### src/rtl/mem_arb_pkg.sv
// Shared constants for the data-memory arbiter: FSM encodings, owner ids
// and default bus widths.
package mem_arb_pkg;

    localparam int unsigned ADDR_W_DEF       = 64;
    localparam int unsigned DATA_W_DEF       = 64;
    localparam int unsigned STARVE_LIMIT_DEF = 4;

    localparam logic [1:0] IDLE = 2'd0;
    localparam logic [1:0] BUSY = 2'd1;
    localparam logic [1:0] RESP = 2'd2;

    localparam logic OWNER_1 = 1'b0;
    localparam logic OWNER_2 = 1'b1;

endpackage

### src/rtl/mem_arbiter_if.sv
// Single-port memory bus between the arbiter (master) and the data memory
// (slave); one access in flight, completed by mem_ready.
interface mem_arbiter_if
    import mem_arb_pkg::*;
#(
    parameter int unsigned ADDR_W = ADDR_W_DEF,
    parameter int unsigned DATA_W = DATA_W_DEF
);

    logic              mem_req;
    logic [ADDR_W-1:0] mem_addr;
    logic              mem_write;
    logic [DATA_W-1:0] mem_wdata;
    logic [DATA_W-1:0] mem_rdata;
    logic              mem_ready;

    modport master (
        output mem_req, mem_addr, mem_write, mem_wdata,
        input  mem_rdata, mem_ready
    );

    modport slave (
        input  mem_req, mem_addr, mem_write, mem_wdata,
        output mem_rdata, mem_ready
    );

endinterface

### src/rtl/mem_arbiter.sv
// Two-requester data-memory arbiter: MEM-stage port 1 has priority, fetch
// port 2 is forced through after STARVE_LIMIT consecutive port-1 grants.
module mem_arbiter
    import mem_arb_pkg::*;
#(
    parameter int unsigned ADDR_W       = ADDR_W_DEF,
    parameter int unsigned DATA_W       = DATA_W_DEF,
    parameter int unsigned STARVE_LIMIT = STARVE_LIMIT_DEF
) (
    input  logic              clk,
    input  logic              rst,
    input  logic              req_1,
    input  logic [ADDR_W-1:0] addr_1,
    input  logic              write_1,
    input  logic [DATA_W-1:0] wdata_1,
    input  logic              req_2,
    input  logic [ADDR_W-1:0] addr_2,
    input  logic              write_2,
    input  logic [DATA_W-1:0] wdata_2,
    output logic              ready_1,
    output logic              ready_2,
    output logic [DATA_W-1:0] rdata_1,
    output logic [DATA_W-1:0] rdata_2,
    output logic              stall,
    mem_arbiter_if.master     mem
);

    localparam int unsigned CNT_W = $clog2(STARVE_LIMIT + 1);
    localparam logic [CNT_W-1:0] CNT_MAX = CNT_W'(STARVE_LIMIT);

    logic [1:0]        state;
    logic [1:0]        state_nxt;
    logic              grant_2;
    logic              owner;
    logic [CNT_W-1:0]  starve_cnt;
    logic              mem_req_q;
    logic [ADDR_W-1:0] mem_addr_q;
    logic              mem_write_q;
    logic [DATA_W-1:0] mem_wdata_q;

    // State register
    always_ff @(posedge clk) begin
        if (rst) begin
            state <= IDLE;
        end else begin
            state <= state_nxt;
        end
    end

    // Next state and grant decision
    always_comb begin
        state_nxt = state;
        grant_2   = 1'b0;
        case (state)
            IDLE: begin
                if (req_1 || req_2) begin
                    state_nxt = BUSY;
                    grant_2   = !req_1 || (req_2 && (starve_cnt == CNT_MAX));
                end
            end
            BUSY: begin
                if (mem.mem_ready) begin
                    state_nxt = RESP;
                end
            end
            RESP:    state_nxt = IDLE;
            default: state_nxt = IDLE;
        endcase
    end

    // Request latch, starvation counter, completion pulse and read data
    always_ff @(posedge clk) begin
        if (rst) begin
            owner       <= OWNER_1;
            starve_cnt  <= '0;
            mem_req_q   <= 1'b0;
            mem_addr_q  <= '0;
            mem_write_q <= 1'b0;
            mem_wdata_q <= '0;
            ready_1     <= 1'b0;
            ready_2     <= 1'b0;
            rdata_1     <= '0;
            rdata_2     <= '0;
        end else begin
            ready_1 <= 1'b0;
            ready_2 <= 1'b0;
            case (state)
                IDLE: begin
                    if (req_1 || req_2) begin
                        owner       <= grant_2 ? OWNER_2 : OWNER_1;
                        mem_req_q   <= 1'b1;
                        mem_addr_q  <= grant_2 ? addr_2  : addr_1;
                        mem_write_q <= grant_2 ? write_2 : write_1;
                        mem_wdata_q <= grant_2 ? wdata_2 : wdata_1;
                        // Only a port-1 grant that bypasses a waiting port 2 counts
                        if (!grant_2 && req_2) begin
                            if (starve_cnt != CNT_MAX) begin
                                starve_cnt <= starve_cnt + CNT_W'(1);
                            end
                        end else begin
                            starve_cnt <= '0;
                        end
                    end
                end
                BUSY: begin
                    if (mem.mem_ready) begin
                        mem_req_q <= 1'b0;
                        if (owner == OWNER_1) begin
                            ready_1 <= 1'b1;
                            if (!mem_write_q) begin
                                rdata_1 <= mem.mem_rdata;
                            end
                        end else begin
                            ready_2 <= 1'b1;
                            if (!mem_write_q) begin
                                rdata_2 <= mem.mem_rdata;
                            end
                        end
                    end
                end
                default: ;
            endcase
        end
    end

    assign mem.mem_req   = mem_req_q;
    assign mem.mem_addr  = mem_addr_q;
    assign mem.mem_write = mem_write_q;
    assign mem.mem_wdata = mem_wdata_q;

    assign stall = (req_1 && !ready_1) || (req_2 && !ready_2);

endmodule

### src/flat_wrapper.sv
// flat-port wrapper written by rule: the top's interface ports become plain ports
module mem_arbiter_flat import mem_arb_pkg::*;
#(
    parameter int unsigned ADDR_W       = ADDR_W_DEF,
    parameter int unsigned DATA_W       = DATA_W_DEF,
    parameter int unsigned STARVE_LIMIT = STARVE_LIMIT_DEF
)
  (clk, rst, req_1, addr_1, write_1, wdata_1, req_2, addr_2, write_2, wdata_2, ready_1, ready_2, rdata_1, rdata_2, stall, mem_mem_req, mem_mem_addr, mem_mem_write, mem_mem_wdata, mem_mem_rdata, mem_mem_ready);
  mem_arbiter_if #(.ADDR_W(ADDR_W), .DATA_W(DATA_W)) mem_i ();
  input  logic clk;
  input  logic rst;
  input  logic req_1;
  input  logic [ADDR_W-1:0] addr_1;
  input  logic write_1;
  input  logic [DATA_W-1:0] wdata_1;
  input  logic req_2;
  input  logic [ADDR_W-1:0] addr_2;
  input  logic write_2;
  input  logic [DATA_W-1:0] wdata_2;
  output logic ready_1;
  output logic ready_2;
  output logic [DATA_W-1:0] rdata_1;
  output logic [DATA_W-1:0] rdata_2;
  output logic stall;
  output wire logic [$bits(mem_i.mem_req)-1:0] mem_mem_req;
  output wire logic [$bits(mem_i.mem_addr)-1:0] mem_mem_addr;
  output wire logic [$bits(mem_i.mem_write)-1:0] mem_mem_write;
  output wire logic [$bits(mem_i.mem_wdata)-1:0] mem_mem_wdata;
  input wire logic [$bits(mem_i.mem_rdata)-1:0] mem_mem_rdata;
  input wire logic [$bits(mem_i.mem_ready)-1:0] mem_mem_ready;
  assign mem_mem_req = mem_i.mem_req;
  assign mem_mem_addr = mem_i.mem_addr;
  assign mem_mem_write = mem_i.mem_write;
  assign mem_mem_wdata = mem_i.mem_wdata;
  assign mem_i.mem_rdata = mem_mem_rdata;
  assign mem_i.mem_ready = mem_mem_ready;
  mem_arbiter #(.ADDR_W(ADDR_W), .DATA_W(DATA_W), .STARVE_LIMIT(STARVE_LIMIT)) u_core (.clk(clk), .rst(rst), .req_1(req_1), .addr_1(addr_1), .write_1(write_1), .wdata_1(wdata_1), .req_2(req_2), .addr_2(addr_2), .write_2(write_2), .wdata_2(wdata_2), .ready_1(ready_1), .ready_2(ready_2), .rdata_1(rdata_1), .rdata_2(rdata_2), .stall(stall), .mem(mem_i));
endmodule
### config.mk
export PLATFORM = asap7
export DESIGN_NAME = mem_arbiter_flat
export DESIGN_NICKNAME = d
export VERILOG_FILES = /design/src/rtl/mem_arb_pkg.sv /design/src/rtl/mem_arbiter_if.sv /design/src/rtl/mem_arbiter.sv /design/src/flat_wrapper.sv
export SDC_FILE = /design/constraint.sdc
export NUM_CORES = 1
export LEC_CHECK = 0
export ABC_AREA = 1
export ABC_CLOCK_PERIOD_IN_PS = 500
export BUFFER_PORTS_ARGS = -buffer_cell BUFx2_ASAP7_75t_R
export CORE_MARGIN = 0.75
export CORE_UTILIZATION = 30
export CORNER = TC
export DETAILED_ROUTE_END_ITERATION = 10
export PLACE_DENSITY = 0.6
export SLEW_MARGIN = 20
export SYNTH_ARGS = -nofsm -noshare
export SYNTH_HDL_FRONTEND = slang
export SYNTH_SLANG_ARGS = --single-unit
### constraint.sdc
# times in ps, capacitances in fF
create_clock -name clk -period 500 [get_ports clk]
set_input_delay 25 -clock clk [delete_from_list [all_inputs] [get_ports clk]]
set_output_delay 25 -clock clk [all_outputs]
set_load 10 [all_outputs]
==> results of run 1 <==
power by group through the flow:
stage          combinational [mW]  clock [mW]  sequential (mW)
2_1_floorplan               0.444           0            0.739
3_3_place_gp                0.537           0            0.743
3_5_place_dp                0.543           0            0.744
4_1_cts                     0.638       0.533            0.724
5_1_grt                     0.739       0.551            0.726
6_report                    0.715       0.528            0.725
metrics by stage:
stage / utilization [%] / hold WS (ps) / cell area (um2)
final: 46.88 / 5.444 / 316.3
after global routing: 46.88 / 3.076 / 316.3
after CTS: 42.06 / -39.74 / 283.8
after detailed placement: 35.78 / 52.09 / 241.4
after global placement: 35.69 / 51.59 / 240.8
after floorplan: - / 33.17 / 204.0
area by class of cell:
type                       instances  area [um2]  share of cell area, %
tap                              241       7.028                  2.222
timing repair buffer            1520       114.0                  36.04
sequential                       266       77.57                  24.52
clock inverter                     2      0.1458                0.04610
inverter                         335       14.81                  4.684
clock buffer                      27       6.955                  2.199
multi-input combinational        934       95.79                  30.29
cells in the final DEF, fill, tap and decap left out:
master and instances:
BUFx8 4, BUFx24 6, OR4x1 128, AND3x1 2, BUFx6f 11, AOI21x1 388, DFFHQNx1 266, NOR2x2 4
BUFx2 1493, INVx1 331, AO22x1 1, AND2x4 1, INVx2 2, NOR3x1 2, NOR2x1 6, OA21x2 3
INVx3 3, BUFx10 4, AND2x2 1, BUFx4f 5, BUFx3 8, AO21x1 257, OAI21x1 2, NAND2x2 3
BUFx16f 15, XOR2x2 1, NAND3x1 1, INVx8 1, BUFx12f 1, NAND2x1 134
sequential cells by signal, summed over array words and instances, names as in the netlist:
register / cells
u_core.mem.mem_write: 1
u_core.ready_1: 1
u_core.rdata_1: 64
u_core.rdata_2: 64
u_core.mem.mem_req: 1
u_core.owner: 1
u_core.starve_cnt: 3
u_core.state: 2
u_core.mem.mem_wdata: 64
u_core.mem.mem_addr: 64
u_core.ready_2: 1
cell families after synthesis:
| logic type | after synthesis |
|---|---|
| xor gates and xnor gates | 1 |
| DFF | 266 |
| AOI/OAI and AO/OA | 651 |
| and+or+nand+nor | 282 |
| buffers and inverters | 488 |
final timing paths:
kind | slack [ps] | depth (start not counted) | endpoint
max | 95 | 9 | u_core.mem.mem_wdata[7]$_SDFFE_PP0P_
min | 5 | 6 | u_core.rdata_1[45]$_SDFFE_PP0P_
max reg2reg | 95 | 9 | u_core.mem.mem_wdata[7]$_SDFFE_PP0P_
min reg2reg | 66 | 2 | u_core.rdata_2[6]$_SDFFE_PP0P_
metal layers:
layer | global-route usage, % | wire length, um | up-vias
M1 | - | - | 8269
M2 | 20.43 | 2365 | 10990
M3 | 19.31 | 3398 | 1716
M4 | 5.307 | 997 | 329
M5 | 2.241 | 290 | 2
M6 | 0 | 0 | 0
M7 | 0 | 0 | -
critical path: stages (launching register included):
cell      delay, ps
DFFHQNx1         68
NAND2x2          32
NOR2x2           35
INVx8            24
BUFx24           36
BUFx6f           52
AOI21x1          21
BUFx2            26
AOI21x1          13
BUFx2            21
==> results.sh, run 1 <==
export IMPL_routed_wl_um=7052
export IMPL_p_sw_share_pct=35.47
export IMPL_final_antenna_net_count=0
export IMPL_reg2reg_from="u_core.state[1]$_SDFFE_PP0P_"
export IMPL_cap_viol_max_count=0
export IMPL_worstHoldStart="mem_mem_rdata[45]"
export IMPL_synthXorXnorAreaFrac_pct=0.07862
export IMPL_synth_common_cells="AOI21x1 (388), INVx1 (334), DFFHQNx1 (266), AO21x1 (257), NAND2x1 (134)"
export IMPL_die_area_um2=760.4
export IMPL_cellLeakagePower_nw=282.5
export IMPL_h_tree_depth=1
export IMPL_arrival_ps=476
export IMPL_ios=588
export IMPL_setup_ws_ps=94.75
export IMPL_cts_tree="done"
export IMPL_startpoint="u_core.state[1]$_SDFFE_PP0P_"
export IMPL_skew_ps=7.557
export IMPL_synth_comb_area_leader="compound AO/OA/AOI/OAI gates"
export IMPL_fmax_mhz=2468
export IMPL_clkPwrFrac_pct=26.8
export IMPL_syn_num_nets=2015
export IMPL_drive_gt1_share_pct=50.78
export IMPL_finalNonFillerCells=3325
export IMPL_seq_area_frac_synth_pct=38.02
export IMPL_antenna_cells=0
export IMPL_pwr_density_cell_nw_per_um2=6224
export IMPL_async_reset_ff_share_pct=0
export IMPL_drtIter0Drc=438
export IMPL_syn_inst=1688
export IMPL_holdBufCountCts=484
export IMPL_clock_sinks=266
export IMPL_max_clock_path_buffers=3
export IMPL_synth_simple_area_share_pct=13.34
export IMPL_syn_area_per_cell_um2=0.1208
export IMPL_cts_made_buffers=17
export IMPL_rows=96
export IMPL_gr_usage_all_layers_pct=9.677
export IMPL_place_congestion=0.5998
export IMPL_port_buffers=587
export IMPL_vias=21310
export IMPL_maxSlewHeadroom_pct=23.46
export IMPL_pwr_share_seq_pct=36.8
export IMPL_hpwlAfterDp_um=4247
export IMPL_period_share_pct=81.05
export IMPL_hp_class="primary input to flip-flop"
export IMPL_end_kind="flip-flop"
export IMPL_p_total_mw=1.968
export IMPL_p_int_mw=1.270
export IMPL_tightest_slew_ps=244.9
export IMPL_avgViaCountPerCell=6.408
export IMPL_synth_most_common_cell="AOI21x1"
export IMPL_synth_top_area_share_pct=38.02
export IMPL_synth_compound_area_share_pct=33.54
export IMPL_ir_drop_mv=3.259
export IMPL_dpl_worst_slack_ps=143.4
export IMPL_crit_fanout=68
export IMPL_synthAdderAreaFrac_pct=0
export IMPL_n_fill_cell=2904
export IMPL_grt_pass1_wl_um=9717
export IMPL_final_nets=3401
export IMPL_finalSetupTns_ps=0
export IMPL_syn_to_final_growth_pct=55.05
export IMPL_synth_ff_type="DFFHQNx1"
export IMPL_cts_setup_buffers=0
export IMPL_rsz0062_at_grt="false"
export IMPL_yosys_warnings=1
export IMPL_clk_latency_ps=87
export IMPL_start_util_pct=30.24
export IMPL_clk_pin_slew_ps=17
export IMPL_grt_ovfl_total=0
export IMPL_die_w_um=27.58
export IMPL_place_inst=2386
export IMPL_critPathKind="flip-flop to flip-flop"
export IMPL_synth_cell_area_um2=204.0
export IMPL_coreArea_um2=674.6
export IMPL_period_minus_slack_ps=405.2
export IMPL_detail_route_wl_per_cell_um=2.121
export IMPL_ys_seq_elements=266
export IMPL_post_synth_top_area_cell="DFFHQNx1"
export IMPL_grt_pass1_vias=18830
export IMPL_slew_violations=0
export IMPL_crit_required_ps=571
export IMPL_die_y_um=27.58
export IMPL_dr_pass1_iters=6
export IMPL_synth_cell_types=24
export IMPL_drc=0
export IMPL_status="finished, final reports clean"
export IMPL_grt_max_degree=108
export IMPL_synthTopCellsByArea="DFFHQNx1 (38%), AOI21x1 (22%), AO21x1 (11%)"
export IMPL_start_kind="flip-flop"
export IMPL_combPwrFrac_pct=36.3
export IMPL_clockRootBuffer="BUFx8"
export IMPL_switching_power_uw=698.2
export IMPL_ctsResizeCount=0
export IMPL_setup_viol=0
export IMPL_hold_viol=0
No activity file was read; power rests on OpenSTA's default activity.
==> run 2, diff against run 1 <==
--- a/config.mk
+++ b/config.mk
@@ -6,7 +6,7 @@
 export NUM_CORES = 1
 export LEC_CHECK = 0
 export ABC_AREA = 1
-export ABC_CLOCK_PERIOD_IN_PS = 500
+export ABC_CLOCK_PERIOD_IN_PS = 380
 export BUFFER_PORTS_ARGS = -buffer_cell BUFx2_ASAP7_75t_R
 export CORE_MARGIN = 0.75
 export CORE_UTILIZATION = 30
==> constraint.sdc (replaced) <==
# times in ps, capacitances in fF
create_clock -name clk -period 380 [get_ports clk]
set_input_delay 19 -clock clk [delete_from_list [all_inputs] [get_ports clk]]
set_output_delay 19 -clock clk [all_outputs]
set_load 10 [all_outputs]
==> results.sh, run 2 (same netlist as run 1, synthesis figures left out) <==
export IMPL_m3_usage_pct=19.35
export IMPL_worst_hold_slack_ps=2.145
export IMPL_setup_viol=0
export IMPL_end_kind="flip-flop"
export IMPL_cap_viol_max_count=0
export IMPL_clk_latency_ps=84
export IMPL_drtIter0Drc=431
export IMPL_die_y_um=27.58
export IMPL_startpoint="u_core.state[1]$_SDFFE_PP0P_"
export IMPL_reg2reg_from="u_core.state[1]$_SDFFE_PP0P_"
export IMPL_arrival_ps=430
export IMPL_hold_viol=0
export IMPL_coreArea_um2=674.6
export IMPL_busiest_layer="M2"
export IMPL_start_kind="flip-flop"
export IMPL_grt_use_m2_pct=21.07
export IMPL_grt_pass1_vias=18960
export IMPL_place_congestion=0.5994
export IMPL_grt_ovfl_total=0
export IMPL_grt_use_m4_pct=4.948
export IMPL_vias=21520
export IMPL_grt_pass1_wl_um=9764
export IMPL_final_nets=3425
export IMPL_fmax_mhz=2807
export IMPL_ctsResizeCount=0
export IMPL_cts_setup_buffers=0
export IMPL_period_minus_slack_ps=356.2
export IMPL_pwr_density_cell_nw_per_um2=8003
export IMPL_die_w_um=27.58
export IMPL_drive_gt1_share_pct=51.13
export IMPL_clockRootBuffer="BUFx8"
export IMPL_slew_violations=0
export IMPL_finalNonFillerCells=3347
export IMPL_layout_commonest_cell="BUFx2"
export IMPL_final_antenna_net_count=0
export IMPL_clock_sinks=266
export IMPL_period_share_pct=93.74
export IMPL_ios=588
export IMPL_hpwlAfterDp_um=4288
export IMPL_antenna_cells=0
export IMPL_start_util_pct=30.24
export IMPL_gr_usage_all_layers_pct=9.770
export IMPL_die_area_um2=760.4
export IMPL_maxSlewHeadroom_pct=32.71
export IMPL_postPlaceCellArea_um2=242.1
export IMPL_skew_ps=6.253
export IMPL_ir_drop_mv=3.338
export IMPL_h_tree_depth=1
export IMPL_place_inst=2390
export IMPL_final_cell_mix="BUFx2 (1,516), AOI21x1 (388), INVx1 (331)"
export IMPL_status="finished, final reports clean"
export IMPL_rows=96
export IMPL_cellLeakagePower_nw=281.2
export IMPL_worstHoldStart="mem_mem_rdata[53]"
export IMPL_drc=0
export IMPL_clk_pin_slew_ps=16
export IMPL_critPathKind="flip-flop to flip-flop"
export IMPL_stdcell_area_um2=316.2
export IMPL_cts_tree="done"
export IMPL_max_clock_path_buffers=3
export IMPL_avgViaCountPerCell=6.429
export IMPL_cts_made_buffers=17
export IMPL_detail_route_wl_per_cell_um=2.126
export IMPL_routed_wl_um=7117
export IMPL_hp_class="primary input to flip-flop"
export IMPL_syn_to_final_growth_pct=55.00
export IMPL_crit_required_ps=454
export IMPL_dr_pass1_iters=4
export IMPL_grt_max_degree=130
export IMPL_finalSetupTns_ps=0
export IMPL_port_buffers=587
export IMPL_tightest_slew_ps=215.3
export IMPL_crit_fanout=51
export IMPL_rsz0062_at_grt="false"
==> run 2: metrics by stage <==
step / util, % / total power, mW / setup slack, ps
2_1_floorplan: - / 1.557 / 145.0
3_3_place_gp: 35.88 / 1.690 / 77.59
3_5_place_dp: 35.88 / 1.693 / 72.25
4_1_cts: 42.05 / 2.441 / 45.64
5_1_grt: 46.87 / 2.596 / 11.09
6_report: 46.87 / 2.531 / 23.81
==> run 2: where the power goes <==
part           total, mW  switching [mW]  internal, mW
sequential         0.954          0.0378         0.916
combinational      0.936           0.569         0.366
clock              0.640           0.307         0.333
==> run 2: layout make-up <==
type                       instances  area (um2)
clock buffer                      25       6.124
clock inverter                     2      0.1750
fill                            2841       358.5
inverter                         335       14.81
multi-input combinational        934       95.79
sequential                       266       77.57
tap                              241       7.028
timing repair buffer            1544       114.7
==> run 2: path summary, 6_finish.rpt <==
| kind | to | slack, ps | depth (start not counted) |
|---|---|---|---|
| worst max-delay path | u_core.mem.mem_wdata[53]$_SDFFE_PP0P_ | 24 | 8 |
| worst min-delay path | u_core.rdata_1[53]$_SDFFE_PP0P_ | 2 | 6 |
| worst max register to register | u_core.mem.mem_wdata[53]$_SDFFE_PP0P_ | 24 | 8 |
| worst min register to register | u_core.rdata_2[9]$_SDFFE_PP0P_ | 66 | 2 |
==> run 2: layer usage <==
metal,wire [um],up-vias
M4,996,393
M5,339,2
M6,1,0
M7,0,-
M3,3427,1766
M2,2352,11040
M1,-,8315
==> run 2: timing repair <==
item                                    CTS  global route
hold buffers                            484           446
hold endpoints to repair                262           262
endpoints found under the setup margin    0             0
==> run 2: critical path, cell delays in order (launching register included) <==
cell,delay [ps]
DFFHQNx1,67
NAND2x2,32
NOR2x2,34
INVx8,34
BUFx10,58
AOI21x1,21
BUFx2,26
AOI21x1,12
BUFx2,20
